<file path="src/rtl/sum_latch_uart_top_if.sv">
// Pad-frame bundle for SumLatchUART: enable, 8 inputs, 8 outputs, 8 bidirs.
// master = pad/board side driving the inputs, slave = the chip core.
interface sum_latch_uart_top_if;
   logic       ena;
   logic [7:0] ui_in;
   logic [7:0] uio_in;
   logic [7:0] uo_out;
   logic [7:0] uio_out;
   logic [7:0] uio_oe;

   modport master (
      output ena,
      output ui_in,
      output uio_in,
      input  uo_out,
      input  uio_out,
      input  uio_oe
   );

   modport slave (
      input  ena,
      input  ui_in,
      input  uio_in,
      output uo_out,
      output uio_out,
      output uio_oe
   );
endinterface

</file>
<file path="src/rtl/sum_latch_uart_top.sv">
// SumLatchUART chip top: adds two 4-bit operands on a synchronized strobe,
// shows the latched 5-bit sum on uo_out and sends it as one UART byte.
// Optional feature macro: UART_PARITY_EN (even parity bit, 8E1 frame).
module sum_latch_uart_top #(
   parameter int unsigned CLKS_PER_BIT = 87
) (
   input  logic                 clk,
   input  logic                 rst_n,
   sum_latch_uart_top_if.slave  pads
);

   localparam int unsigned CNT_W  = (CLKS_PER_BIT > 1) ? $clog2(CLKS_PER_BIT) : 1;
   localparam int unsigned SUM_W  = 5;
   localparam int unsigned DATA_W = 8;

   typedef enum logic [2:0] {
      ST_IDLE,
      ST_START,
      ST_DATA,
      ST_PARITY,
      ST_STOP
   } tx_state_t;

   tx_state_t          state;
   logic [CNT_W-1:0]   bit_cnt;
   logic [2:0]         bit_idx;
   logic [DATA_W-1:0]  shreg;
   logic               par_bit;
   logic               tx;
   logic               tx_busy;
   logic               sum_valid;
   logic [SUM_W-1:0]   sum_q;
   logic               sync1;
   logic               sync2;
   logic               sync3;

   logic               edge_c;
   logic               accept_c;
   logic               bit_end_c;
   logic [SUM_W-1:0]   sum_c;
   logic               unused_pins;

   // Rising edge of the synchronized strobe; accepted only while enabled and idle.
   assign edge_c    = sync2 & ~sync3;
   assign accept_c  = edge_c & pads.ena & ~tx_busy;
   assign bit_end_c = (bit_cnt == CNT_W'(CLKS_PER_BIT - 1));
   assign sum_c     = SUM_W'({1'b0, pads.ui_in[3:0]}) + SUM_W'({1'b0, pads.ui_in[7:4]});

   // Pad outputs are straight wiring of registered state.
   assign pads.uo_out  = {sum_q, sum_valid, tx_busy, tx};
   assign pads.uio_out = 8'h00;
   assign pads.uio_oe  = 8'h00;
   assign unused_pins  = ^pads.uio_in[7:1];

   // Strobe synchronizer, edge-detect FF, operand latch and UART TX state machine.
   always_ff @(posedge clk or negedge rst_n) begin
      if (!rst_n) begin
         sync1     <= 1'b0;
         sync2     <= 1'b0;
         sync3     <= 1'b0;
         state     <= ST_IDLE;
         bit_cnt   <= '0;
         bit_idx   <= '0;
         shreg     <= '0;
         par_bit   <= 1'b0;
         tx        <= 1'b1;
         tx_busy   <= 1'b0;
         sum_valid <= 1'b0;
         sum_q     <= '0;
      end else begin
         sync1 <= pads.uio_in[0];
         sync2 <= sync1;
         sync3 <= sync2;

         case (state)
            ST_IDLE: begin
               bit_cnt <= '0;
               if (accept_c) begin
                  sum_q     <= sum_c;
                  sum_valid <= 1'b1;
                  shreg     <= {3'b000, sum_c};
                  par_bit   <= ^sum_c;
                  tx_busy   <= 1'b1;
                  tx        <= 1'b0;
                  state     <= ST_START;
               end
            end

            ST_START: begin
               if (bit_end_c) begin
                  bit_cnt <= '0;
                  bit_idx <= '0;
                  tx      <= shreg[0];
                  state   <= ST_DATA;
               end else begin
                  bit_cnt <= bit_cnt + CNT_W'(1);
               end
            end

            ST_DATA: begin
               if (bit_end_c) begin
                  bit_cnt <= '0;
                  if (bit_idx == 3'd7) begin
`ifdef UART_PARITY_EN
                     tx    <= par_bit;
                     state <= ST_PARITY;
`else
                     tx    <= 1'b1;
                     state <= ST_STOP;
`endif
                  end else begin
                     bit_idx <= bit_idx + 3'd1;
                     shreg   <= {1'b0, shreg[DATA_W-1:1]};
                     tx      <= shreg[1];
                  end
               end else begin
                  bit_cnt <= bit_cnt + CNT_W'(1);
               end
            end

            ST_PARITY: begin
               if (bit_end_c) begin
                  bit_cnt <= '0;
                  tx      <= 1'b1;
                  state   <= ST_STOP;
               end else begin
                  bit_cnt <= bit_cnt + CNT_W'(1);
               end
            end

            ST_STOP: begin
               if (bit_end_c) begin
                  bit_cnt <= '0;
                  tx_busy <= 1'b0;
                  state   <= ST_IDLE;
               end else begin
                  bit_cnt <= bit_cnt + CNT_W'(1);
               end
            end

            default: begin
               state   <= ST_IDLE;
               tx      <= 1'b1;
               tx_busy <= 1'b0;
               bit_cnt <= '0;
            end
         endcase
      end
   end

endmodule

</file>
<file path="src/flat_wrapper.sv">
// flat-port wrapper written by rule: the top's interface ports become plain ports
module sum_latch_uart_top_flat 
#(
   parameter int unsigned CLKS_PER_BIT = 87
)
  (clk, rst_n, pads_ena, pads_ui_in, pads_uio_in, pads_uo_out, pads_uio_out, pads_uio_oe);
  sum_latch_uart_top_if pads_i ();
  input  logic clk;
  input  logic rst_n;
  input wire logic [$bits(pads_i.ena)-1:0] pads_ena;
  input wire logic [$bits(pads_i.ui_in)-1:0] pads_ui_in;
  input wire logic [$bits(pads_i.uio_in)-1:0] pads_uio_in;
  output wire logic [$bits(pads_i.uo_out)-1:0] pads_uo_out;
  output wire logic [$bits(pads_i.uio_out)-1:0] pads_uio_out;
  output wire logic [$bits(pads_i.uio_oe)-1:0] pads_uio_oe;
  assign pads_i.ena = pads_ena;
  assign pads_i.ui_in = pads_ui_in;
  assign pads_i.uio_in = pads_uio_in;
  assign pads_uo_out = pads_i.uo_out;
  assign pads_uio_out = pads_i.uio_out;
  assign pads_uio_oe = pads_i.uio_oe;
  sum_latch_uart_top #(.CLKS_PER_BIT(CLKS_PER_BIT)) u_core (.clk(clk), .rst_n(rst_n), .pads(pads_i));
endmodule
</file>
<file path="config.mk">
export PLATFORM = asap7
export DESIGN_NAME = sum_latch_uart_top_flat
export DESIGN_NICKNAME = d
export VERILOG_FILES = /design/src/rtl/sum_latch_uart_top_if.sv /design/src/rtl/sum_latch_uart_top.sv /design/src/flat_wrapper.sv
export SDC_FILE = /design/constraint.sdc
export NUM_CORES = 1
export LEC_CHECK = 0
export BUFFER_PORTS_ARGS = -buffer_cell BUFx2_ASAP7_75t_R
export CAP_MARGIN = 20
export CORE_MARGIN = 1
export CORE_UTILIZATION = 56
export CORNER = TC
export CTS_BUF_LIST = BUFx4_ASAP7_75t_R BUFx8_ASAP7_75t_R
export DETAILED_ROUTE_END_ITERATION = 10
export PLACE_DENSITY_LB_ADDON = 0.25
export SLEW_MARGIN = 20
export SYNTH_ARGS = -nofsm -noshare
export SYNTH_HDL_FRONTEND = slang
export SYNTH_SLANG_ARGS = --single-unit
</file>
<file path="constraint.sdc">
# times in ps, capacitances in fF
create_clock -name clk -period 290 [get_ports clk]
set_clock_uncertainty 10 [all_clocks]
set_input_delay 0 -clock clk [delete_from_list [all_inputs] [get_ports clk]]
set_output_delay 0 -clock clk [all_outputs]
set_load 3 [all_outputs]
</file>
==> metrics.txt, run 1 <==
# TYPE chip_impl_metric gauge
chip_impl_metric{name="post-route-cell-area",unit="µm²"} 29.6
chip_impl_metric{name="grt_util_all_layers",unit="%"} 7.49
chip_impl_metric{name="global_route.overflow_total",unit=""} 0
chip_impl_metric{name="drc_markers",unit=""} 0
chip_impl_metric{name="starting_density",unit="%"} 57.6
chip_impl_metric{name="synth-seq-area-share",unit="%"} 45.1
chip_impl_metric{name="cts_sinks",unit=""} 29
chip_impl_info{name="worst_hold_class",value="input pin to asynchronous set/reset pin"} 1
chip_impl_metric{name="postCtsSetupBuffers",unit=""} 0
chip_impl_metric{name="via_count",unit=""} 1749
chip_impl_metric{name="static_leakage_power",unit="nW"} 21.5
chip_impl_metric{name="nets",unit=""} 265
chip_impl_metric{name="buffer_ports.inserted",unit=""} 19
chip_impl_metric{name="fin_tns_setup",unit="ps"} 0
chip_impl_metric{name="top_level_ports",unit=""} 43
chip_impl_metric{name="floorplan.die.height",unit="µm"} 8.60
chip_impl_info{name="post_synth_main_area_contributors",value="DFFASRHQNx1_ASAP7_75t_R (45%), BUFx2_ASAP7_75t_R (6.0%), NAND2x1_ASAP7_75t_R (4.7%)"} 1
chip_impl_info{name="cp-start-kind",value="flop"} 1
chip_impl_metric{name="later_pin_clock_latency_in_the_skew_report",unit="ps"} 55
chip_impl_metric{name="cts-buffers-inserted",unit=""} 5
chip_impl_info{name="clock_root_buffer_master",value="BUFx4_ASAP7_75t_R"} 1
chip_impl_metric{name="drt-total-wl",unit="µm"} 423
chip_impl_metric{name="ant_nets",unit=""} 0
chip_impl_metric{name="finalHoldViolCount",unit=""} 5
chip_impl_metric{name="setup_slack_on_the_worst_flop_to_flop_path",unit="ps"} 13
chip_impl_metric{name="ratio_of_cells_with_drive_above_1_in_the_final_layout",unit="%"} 37.1
chip_impl_metric{name="final-setup-viol-count",unit=""} 0
chip_impl_metric{name="area_delta_synth_final",unit="%"} 21.2
chip_impl_metric{name="cts_repair_resize_count",unit=""} 0
chip_impl_metric{name="slew_headroom",unit="%"} 57.7
chip_impl_metric{name="cellPowerDensity",unit="mW/mm²"} 7600
chip_impl_metric{name="floorplan_row_count",unit=""} 24
chip_impl_metric{name="antenna_cells",unit=""} 0
chip_impl_metric{name="post-synth-top-area-fraction",unit="%"} 45.1
chip_impl_metric{name="drv.max_cap_violation_count",unit=""} 0
chip_impl_metric{name="crit_share_post_route",unit="%"} 95.5
chip_impl_info{name="violations",value="negative hold slack"} 1
chip_impl_metric{name="place_inst",unit=""} 268
chip_impl_metric{name="final.hold.worst_slack",unit="ps"} -1.63
chip_impl_metric{name="yosys_warnings",unit=""} 1
chip_impl_metric{name="synth_cell_types",unit=""} 34
chip_impl_metric{name="vias_in_the_first_global_route",unit=""} 1663
chip_impl_metric{name="holdBufCountCts",unit=""} 17
chip_impl_metric{name="gp_congestion",unit=""} 0.525
chip_impl_metric{name="final_slew_viol_count",unit=""} 0
chip_impl_metric{name="fp.dieW",unit="µm"} 8.60
chip_impl_metric{name="fmax",unit="MHz"} 3610
chip_impl_metric{name="synthesis.instances",unit=""} 176
chip_impl_metric{name="grt_max_degree",unit=""} 30
chip_impl_metric{name="synthesis.area_per_instance",unit="µm²"} 0.139
chip_impl_metric{name="max-clock-path-buffers",unit=""} 2
chip_impl_metric{name="wl_per_cell",unit="µm"} 1.44
chip_impl_metric{name="post_drt_via_cell_ratio",unit=""} 5.97
chip_impl_metric{name="layout.core_utilization",unit="%"} 69.8
chip_impl_metric{name="clk_pin_slew",unit="ps"} 21
chip_impl_info{name="path_class",value="flop to flop"} 1
chip_impl_metric{name="dieArea",unit="µm²"} 73.9
chip_impl_metric{name="design.core.area",unit="µm²"} 42.3
chip_impl_info{name="setup.worst_path.end_class",value="flop"} 1
chip_impl_metric{name="placed_area",unit="µm²"} 27.6
chip_impl_metric{name="detailedRoute.firstIterationViolations",unit=""} 31
chip_impl_metric{name="drt_pre_antenna_iters",unit=""} 2
chip_impl_info{name="netlist.top_cell.by_area",value="DFFASRHQNx1_ASAP7_75t_R"} 1
chip_impl_metric{name="regArea",unit="µm²"} 11.0
chip_impl_metric{name="clock_tree.htree_level_count",unit=""} 2
chip_impl_metric{name="crit_path_max_fanout",unit=""} 5
chip_impl_info{name="rsz_0062_raised_after_global_routing",value="false"} 1
chip_impl_metric{name="worstPathArrival",unit="ps"} 306
chip_impl_info{name="outcome",value="finished, violations left"} 1
chip_impl_metric{name="place.detailed.hpwl",unit="µm"} 321
chip_impl_metric{name="post_synth_instance_area",unit="µm²"} 24.4
chip_impl_metric{name="multiInputGateArea",unit="µm²"} 10.3
chip_impl_metric{name="vdd_drop_max",unit="mV"} 1.77
chip_impl_metric{name="post_synthesis_sequential_element_count",unit=""} 29
chip_impl_metric{name="worstPathRequired",unit="ps"} 319
chip_impl_metric{name="final_period_minus_worst_setup_slack",unit="ps"} 277
chip_impl_info{name="tritoncts_clock_tree",value="done"} 1
chip_impl_metric{name="grt_first_pass_wirelength",unit="µm"} 715
chip_impl_metric{name="timing_worst_slew_pin_value",unit="ps"} 135
chip_impl_metric{name="fill_cells",unit=""} 233
chip_impl_metric{name="layout.cells.non_filler",unit=""} 293
worst max-delay path: stages, from the launching register on:
cell	delay, ps
DFFASRHQNx1_ASAP7_75t_R	81
OR3x1_ASAP7_75t_R	47
OR2x2_ASAP7_75t_R	33
OR3x1_ASAP7_75t_R	35
XOR2x2_ASAP7_75t_R	35
AND2x2_ASAP7_75t_R	19
metrics by stage:
stage	setup slack (ps)	hold WS [ps]	total power, mW
4_1_cts	13.0	0.951	0.225
5_1_grt	8.83	0.416	0.233
2_1_floorplan	26.8	-36.7	0.135
3_5_place_dp	16.4	-4.51	0.143
3_3_place_gp	21.5	-4.44	0.142
6_report	13.1	-1.63	0.225
Yosys cell counts:
| master | count |
|---|---|
| OA21x2_ASAP7_75t_R | 10 |
| OA211x2_ASAP7_75t_R | 3 |
| OR4x1_ASAP7_75t_R | 2 |
| OA22x2_ASAP7_75t_R | 1 |
| DFFASRHQNx1_ASAP7_75t_R | 29 |
| XNOR2x2_ASAP7_75t_R | 3 |
| OR3x1_ASAP7_75t_R | 9 |
| AOI211x1_ASAP7_75t_R | 1 |
| BUFx3_ASAP7_75t_R | 1 |
| MAJx2_ASAP7_75t_R | 2 |
| AND3x1_ASAP7_75t_R | 9 |
| AND4x2_ASAP7_75t_R | 1 |
| BUFx2_ASAP7_75t_R | 20 |
| AO32x1_ASAP7_75t_R | 1 |
| OR2x2_ASAP7_75t_R | 6 |
| AND5x1_ASAP7_75t_R | 1 |
| NAND3x1_ASAP7_75t_R | 1 |
| INVx1_ASAP7_75t_R | 21 |
| INVx3_ASAP7_75t_R | 1 |
| TIEHIx1_ASAP7_75t_R | 1 |
| AO21x2_ASAP7_75t_R | 2 |
| BUFx6f_ASAP7_75t_R | 3 |
| OAI21x1_ASAP7_75t_R | 1 |
| NOR2x1_ASAP7_75t_R | 4 |
| AND4x1_ASAP7_75t_R | 4 |
| FAx1_ASAP7_75t_R | 2 |
| AOI21x1_ASAP7_75t_R | 2 |
| OAI22x1_ASAP7_75t_R | 2 |
| AND2x2_ASAP7_75t_R | 8 |
| XOR2x2_ASAP7_75t_R | 3 |
| AND2x4_ASAP7_75t_R | 1 |
| NAND2x1_ASAP7_75t_R | 13 |
| AO21x1_ASAP7_75t_R | 7 |
| TIELOx1_ASAP7_75t_R | 1 |
worst paths after layout:
| path | startpoint | to | cells past startpoint |
|---|---|---|---|
| worst max-delay path | u_core.bit_cnt[0]$_DFF_PN0_ | u_core.bit_cnt[6]$_DFF_PN0_ | 5 |
| worst min-delay path | rst_n | u_core.sum_valid$_DFFE_PN0P_ | 4 |
| worst max register to register | u_core.bit_cnt[0]$_DFF_PN0_ | u_core.bit_cnt[6]$_DFF_PN0_ | 5 |
| worst min register to register | u_core.sync1$_DFF_PN0_ | u_core.sync2$_DFF_PN0_ | 1 |
| max in group asynchronous | rst_n | u_core.tx$_DFFE_PN1P_ | 4 |
| min in group clk | pads_ui_in[2] | u_core.sum_q[2]$_DFFE_PN0P_ | 4 |
layer usage:
layer,routed length [µm],vias up,GRT usage [%],share of wire [%]
M1,-,643,-,-
M3,223,135,15.3,53
M5,28,0,4.48,6.6
M4,39,33,2.41,9.2
M7,0,-,0,0
M2,131,938,14.5,31
M6,0,0,0,0
kinds of logic (layout without fill, tap and decap cells):
kind of cell	count (synthesis)	count (layout)	share of synthesized area (%)
other	2	45	0.359
AO/OA/AOI/OAI	30	30	13.4
flip-flops	29	29	45.1
adder cells (fa/ha/maj)	4	4	2.75
XOR/XNOR	6	6	3.95
buffers and inverters	46	72	12.2
AND/OR/NAND/NOR	59	59	22.3
power by group:
group	switching, mW	leakage [nW]	internal, mW
registers	0.00428	4.71	0.0915
logic	0.0275	16.0	0.0227
clock network	0.0438	0.801	0.0347
total	0.0756	21.5	0.149
cell type report:
cell class	count	share of cell area [%]
Clock buffer	5	1.73
Tap cell	48	4.74
Clock inverter	3	0.691
Inverter	22	3.35
Sequential cell	29	37.2
Tie cell	45	6.66
Timing Repair Buffer	42	10.7
Multi-Input combinational cell	99	35.0
flip-flops by register name (all words and copies together), names as in the netlist:
register and count:
u_core.bit_cnt 7, u_core.shreg 5, u_core.sum_q 5, u_core.bit_idx 3, u_core.state 3, u_core.sum_valid 1
u_core.sync1 1, u_core.sync2 1, u_core.sync3 1, u_core.tx 1, u_core.tx_busy 1
placed cells by master (no fill, tap or decap), types with 2 or more instances in the layout:
cell                     Yosys  final
BUFx2_ASAP7_75t_R           20     36
DFFASRHQNx1_ASAP7_75t_R     29     29
TIEHIx1_ASAP7_75t_R          1     29
INVx1_ASAP7_75t_R           21     21
TIELOx1_ASAP7_75t_R          1     16
NAND2x1_ASAP7_75t_R         13     13
OA21x2_ASAP7_75t_R          10     10
OR3x1_ASAP7_75t_R            9      9
AND3x1_ASAP7_75t_R           9      9
AND2x2_ASAP7_75t_R           8      8
AO21x1_ASAP7_75t_R           7      7
OR2x2_ASAP7_75t_R            6      6
BUFx3_ASAP7_75t_R            1      6
BUFx4_ASAP7_75t_R            0      5
AND4x1_ASAP7_75t_R           4      4
NOR2x1_ASAP7_75t_R           4      4
XNOR2x2_ASAP7_75t_R          3      3
XOR2x2_ASAP7_75t_R           3      3
INVx3_ASAP7_75t_R            1      3
OA211x2_ASAP7_75t_R          3      3
OR4x1_ASAP7_75t_R            2      2
MAJx2_ASAP7_75t_R            2      2
AO21x2_ASAP7_75t_R           2      2
OAI22x1_ASAP7_75t_R          2      2
AOI21x1_ASAP7_75t_R          2      2
FAx1_ASAP7_75t_R             2      2
(Power assumes the default switching activity.)
==> inputs of run 2 (changes only) <==
--- a/config.mk
+++ b/config.mk
@@ -7,13 +7,15 @@
 export LEC_CHECK = 0
 export BUFFER_PORTS_ARGS = -buffer_cell BUFx2_ASAP7_75t_R
 export CAP_MARGIN = 20
+export CELL_PAD_IN_SITES_DETAIL_PLACEMENT = 1
+export CELL_PAD_IN_SITES_GLOBAL_PLACEMENT = 2
 export CORE_MARGIN = 1
-export CORE_UTILIZATION = 56
+export CORE_UTILIZATION = 36
 export CORNER = TC
 export CTS_BUF_LIST = BUFx4_ASAP7_75t_R BUFx8_ASAP7_75t_R
 export DETAILED_ROUTE_END_ITERATION = 10
 export PLACE_DENSITY_LB_ADDON = 0.25
-export SLEW_MARGIN = 20
+export SLEW_MARGIN = 40
 export SYNTH_ARGS = -nofsm -noshare
 export SYNTH_HDL_FRONTEND = slang
 export SYNTH_SLANG_ARGS = --single-unit
==> run 2 against run 1 <==
Net effect:
- the run now ends clean
- clock power increased by 23%
- critical path type unchanged
- non-clock buffer count decreased by 1
- largest cell class unchanged
- wire length increased by 9.9%
- flip-flop and latch count unchanged
==> metrics.txt, run 2 (synthesized netlist as in run 1, its figures left out) <==
# TYPE chip_impl_metric gauge
chip_impl_info{name="outcome",value="finished, final reports clean"} 1
chip_impl_metric{name="post_drt_via_cell_ratio",unit=""} 5.56
chip_impl_metric{name="fp.dieW",unit="µm"} 10.2
chip_impl_info{name="crit_top_cell",value="OR3x1_ASAP7_75t_R"} 1
chip_impl_metric{name="critical_path_depth",unit=""} 5
chip_impl_metric{name="gp_congestion",unit=""} 0.530
chip_impl_metric{name="final-setup-viol-count",unit=""} 0
chip_impl_metric{name="fmax",unit="MHz"} 3600
chip_impl_metric{name="drv.max_cap_violation_count",unit=""} 0
chip_impl_info{name="crit-reg2reg-capture",value="u_core.bit_cnt[6]$_DFF_PN0_"} 1
chip_impl_metric{name="m3WireLength",unit="µm"} 230
chip_impl_metric{name="nets",unit=""} 264
chip_impl_metric{name="critPathMaxStageDelay",unit="ps"} 81
chip_impl_metric{name="setup_slack_on_the_worst_flop_to_flop_path",unit="ps"} 12
chip_impl_metric{name="fin_tns_setup",unit="ps"} 0
chip_impl_metric{name="dieArea",unit="µm²"} 105
chip_impl_metric{name="static_leakage_power",unit="nW"} 21.6
chip_impl_info{name="setup.worst_path.end_class",value="flop"} 1
chip_impl_metric{name="later_pin_clock_latency_in_the_skew_report",unit="ps"} 53
chip_impl_info{name="mostFrequentLayoutCell",value="BUFx2_ASAP7_75t_R"} 1
chip_impl_metric{name="max-clock-path-buffers",unit=""} 2
chip_impl_info{name="rr_startpoint",value="u_core.bit_cnt[0]$_DFF_PN0_"} 1
chip_impl_metric{name="vias_in_the_first_global_route",unit=""} 1666
chip_impl_metric{name="starting_density",unit="%"} 36.9
chip_impl_metric{name="p_total",unit="mW"} 0.242
chip_impl_info{name="largest_registers",value="u_core.bit_cnt x7, u_core.shreg x5, u_core.sum_q x5"} 1
chip_impl_info{name="worst_hold_class",value="input pin to flop"} 1
chip_impl_metric{name="clock_tree.htree_level_count",unit=""} 2
chip_impl_metric{name="wl_per_cell",unit="µm"} 1.53
chip_impl_info{name="cp-start-kind",value="flop"} 1
chip_impl_metric{name="drt-total-wl",unit="µm"} 465
chip_impl_metric{name="timing_worst_slew_pin_value",unit="ps"} 82.9
chip_impl_metric{name="final_critical_path_setup_slack",unit="ps"} 12.1
chip_impl_metric{name="via_count",unit=""} 1689
chip_impl_info{name="timing.critical_path.slowest_stage_cell",value="DFFASRHQNx1_ASAP7_75t_R"} 1
chip_impl_info{name="regMostFlops",value="u_core.bit_cnt"} 1
chip_impl_metric{name="detailedRoute.firstIterationViolations",unit=""} 20
chip_impl_metric{name="floorplan.die.height",unit="µm"} 10.2
chip_impl_metric{name="slew_headroom",unit="%"} 74.1
chip_impl_metric{name="grt_max_degree",unit=""} 18
chip_impl_info{name="path_class",value="flop to flop"} 1
chip_impl_metric{name="ratio_of_cells_with_drive_above_1_in_the_final_layout",unit="%"} 36.9
chip_impl_metric{name="final_period_minus_worst_setup_slack",unit="ps"} 278
chip_impl_metric{name="place.detailed.hpwl",unit="µm"} 359
chip_impl_metric{name="floorplan_row_count",unit=""} 30
chip_impl_info{name="rsz_0062_raised_after_global_routing",value="false"} 1
chip_impl_metric{name="ant_nets",unit=""} 0
chip_impl_metric{name="postCtsSetupBuffers",unit=""} 0
chip_impl_metric{name="cellPowerDensity",unit="mW/mm²"} 8070
chip_impl_info{name="hold-path-endpoint",value="u_core.sum_q[2]$_DFFE_PN0P_"} 1
chip_impl_info{name="clock_root_buffer_master",value="BUFx4_ASAP7_75t_R"} 1
chip_impl_metric{name="m4RoutedLength",unit="µm"} 32
chip_impl_info{name="tritoncts_clock_tree",value="done"} 1
chip_impl_metric{name="worstPathArrival",unit="ps"} 307
chip_impl_metric{name="grt_first_pass_wirelength",unit="µm"} 766
chip_impl_metric{name="cts-buffers-inserted",unit=""} 5
chip_impl_info{name="path_delay_family",value="simple AND/OR/NAND/NOR gates"} 1
chip_impl_metric{name="crit_path_max_fanout",unit=""} 5
chip_impl_metric{name="grt_util_all_layers",unit="%"} 5.94
chip_impl_metric{name="buffer_ports.inserted",unit=""} 19
chip_impl_metric{name="timing.hold.worst_path_depth",unit=""} 4
chip_impl_metric{name="layout.cells.non_filler",unit=""} 304
chip_impl_metric{name="final_slew_viol_count",unit=""} 0
chip_impl_metric{name="worst_slack_at_placement",unit="ps"} 15.3
chip_impl_metric{name="route.layer.m2.wl",unit="µm"} 180
chip_impl_metric{name="top_level_ports",unit=""} 43
chip_impl_metric{name="global_route.overflow_total",unit=""} 0
chip_impl_info{name="hold_start",value="pads_ui_in[2]"} 1
chip_impl_metric{name="final.hold.worst_slack",unit="ps"} 1.60
chip_impl_metric{name="finalHoldViolCount",unit=""} 0
chip_impl_metric{name="vdd_drop_max",unit="mV"} 2.19
chip_impl_metric{name="design.core.area",unit="µm²"} 66.0
chip_impl_metric{name="largest_register_ff_count",unit=""} 7
chip_impl_metric{name="crit_share_post_route",unit="%"} 95.8
chip_impl_metric{name="drc_markers",unit=""} 0
chip_impl_metric{name="drt_pre_antenna_iters",unit=""} 2
chip_impl_info{name="crit_chain",value="OR3x1 > OR2x2 > OR3x1 > XOR2x2 > AND2x2"} 1
chip_impl_metric{name="area_delta_synth_final",unit="%"} 23.1
chip_impl_metric{name="clk_pin_slew",unit="ps"} 20
chip_impl_metric{name="cts_sinks",unit=""} 29
chip_impl_metric{name="worstPathRequired",unit="ps"} 319
chip_impl_metric{name="critical_path.n_buffers_inverters",unit=""} 0
chip_impl_metric{name="place_inst",unit=""} 280
chip_impl_metric{name="rr_worst_depth",unit=""} 5
chip_impl_info{name="final_cell_mix",value="BUFx2_ASAP7_75t_R (35), DFFASRHQNx1_ASAP7_75t_R (29), TIEHIx1_ASAP7_75t_R (29)"} 1
chip_impl_metric{name="antenna_cells",unit=""} 0
## run 2: changes by cell type in the layout (fill, tap and decap cells not counted), sizes merged
cell,before,now
INV,25,23
BUF,47,48
## run 2: worst max path at each step
stage                           startpoint                          end  slack [ps]
2_1_floorplan  u_core.state[0]$_DFFE_PN0P_  u_core.shreg[1]$_DFFE_PN0P_          27
4_1_cts        u_core.bit_cnt[0]$_DFF_PN0_  u_core.bit_cnt[6]$_DFF_PN0_          13
3_5_place_dp   u_core.bit_cnt[0]$_DFF_PN0_  u_core.bit_cnt[6]$_DFF_PN0_          15
5_1_grt        u_core.bit_cnt[0]$_DFF_PN0_  u_core.bit_cnt[6]$_DFF_PN0_           6
6_report       u_core.bit_cnt[0]$_DFF_PN0_  u_core.bit_cnt[6]$_DFF_PN0_          12
3_3_place_gp   u_core.bit_cnt[0]$_DFF_PN0_  u_core.bit_cnt[6]$_DFF_PN0_          21
## run 2: area by class of cell
class,instances,area (µm²)
clock buffers,7,0.860
clock inverters,1,0.0583
fillers,469,36.0
inverters,22,0.991
multi-input cells,99,10.3
flip-flops and latches,29,11.0
well taps,60,1.75
tie cells,45,1.97
repair buffers,41,3.08
## run 2: repair_timing
item / 4_1_cts / 5_1_grt
gates resized for setup: 0 / 0
hold endpoints to repair: 35 / 0
hold buffers: 16 / 0
## run 2: worst min-delay path, cell delays in order
cell	delay (ps)
BUFx2_ASAP7_75t_R	17
XNOR2x2_ASAP7_75t_R	27
AND2x2_ASAP7_75t_R	19
AO21x1_ASAP7_75t_R	17
## run 2: power breakdown
part	internal, mW	total, mW	switching (mW)	leakage [nW]
Clock	0.0548	0.0969	0.0421	1.13
Combinational	0.0225	0.0498	0.0273	15.8
Sequential	0.0915	0.0957	0.00419	4.71
Total	0.169	0.242	0.0736	21.6
## run 2: per-stage QoR
| stage | utilization (%) | instance area (µm²) |
|---|---|---|
| 3_3_place_gp | 42.3 | 27.9 |
| 4_1_cts | 45.5 | 30.0 |
| 5_1_grt | 45.5 | 30.0 |
| 2_1_floorplan | - | 26.3 |
| 6_report | 45.5 | 30.0 |
| 3_5_place_dp | 42.3 | 27.9 |
## run 2: routing by layer
metal  part of all wire, %  GRT usage [%]  vias to the layer above
M4                     6.9           2.68                       23
M6                       0              0                        0
M5                     4.7           2.25                        0
M2                      39           12.0                      955
M7                       0              0                        -
M3                      49           12.0                       70
M1                       -              -                      641
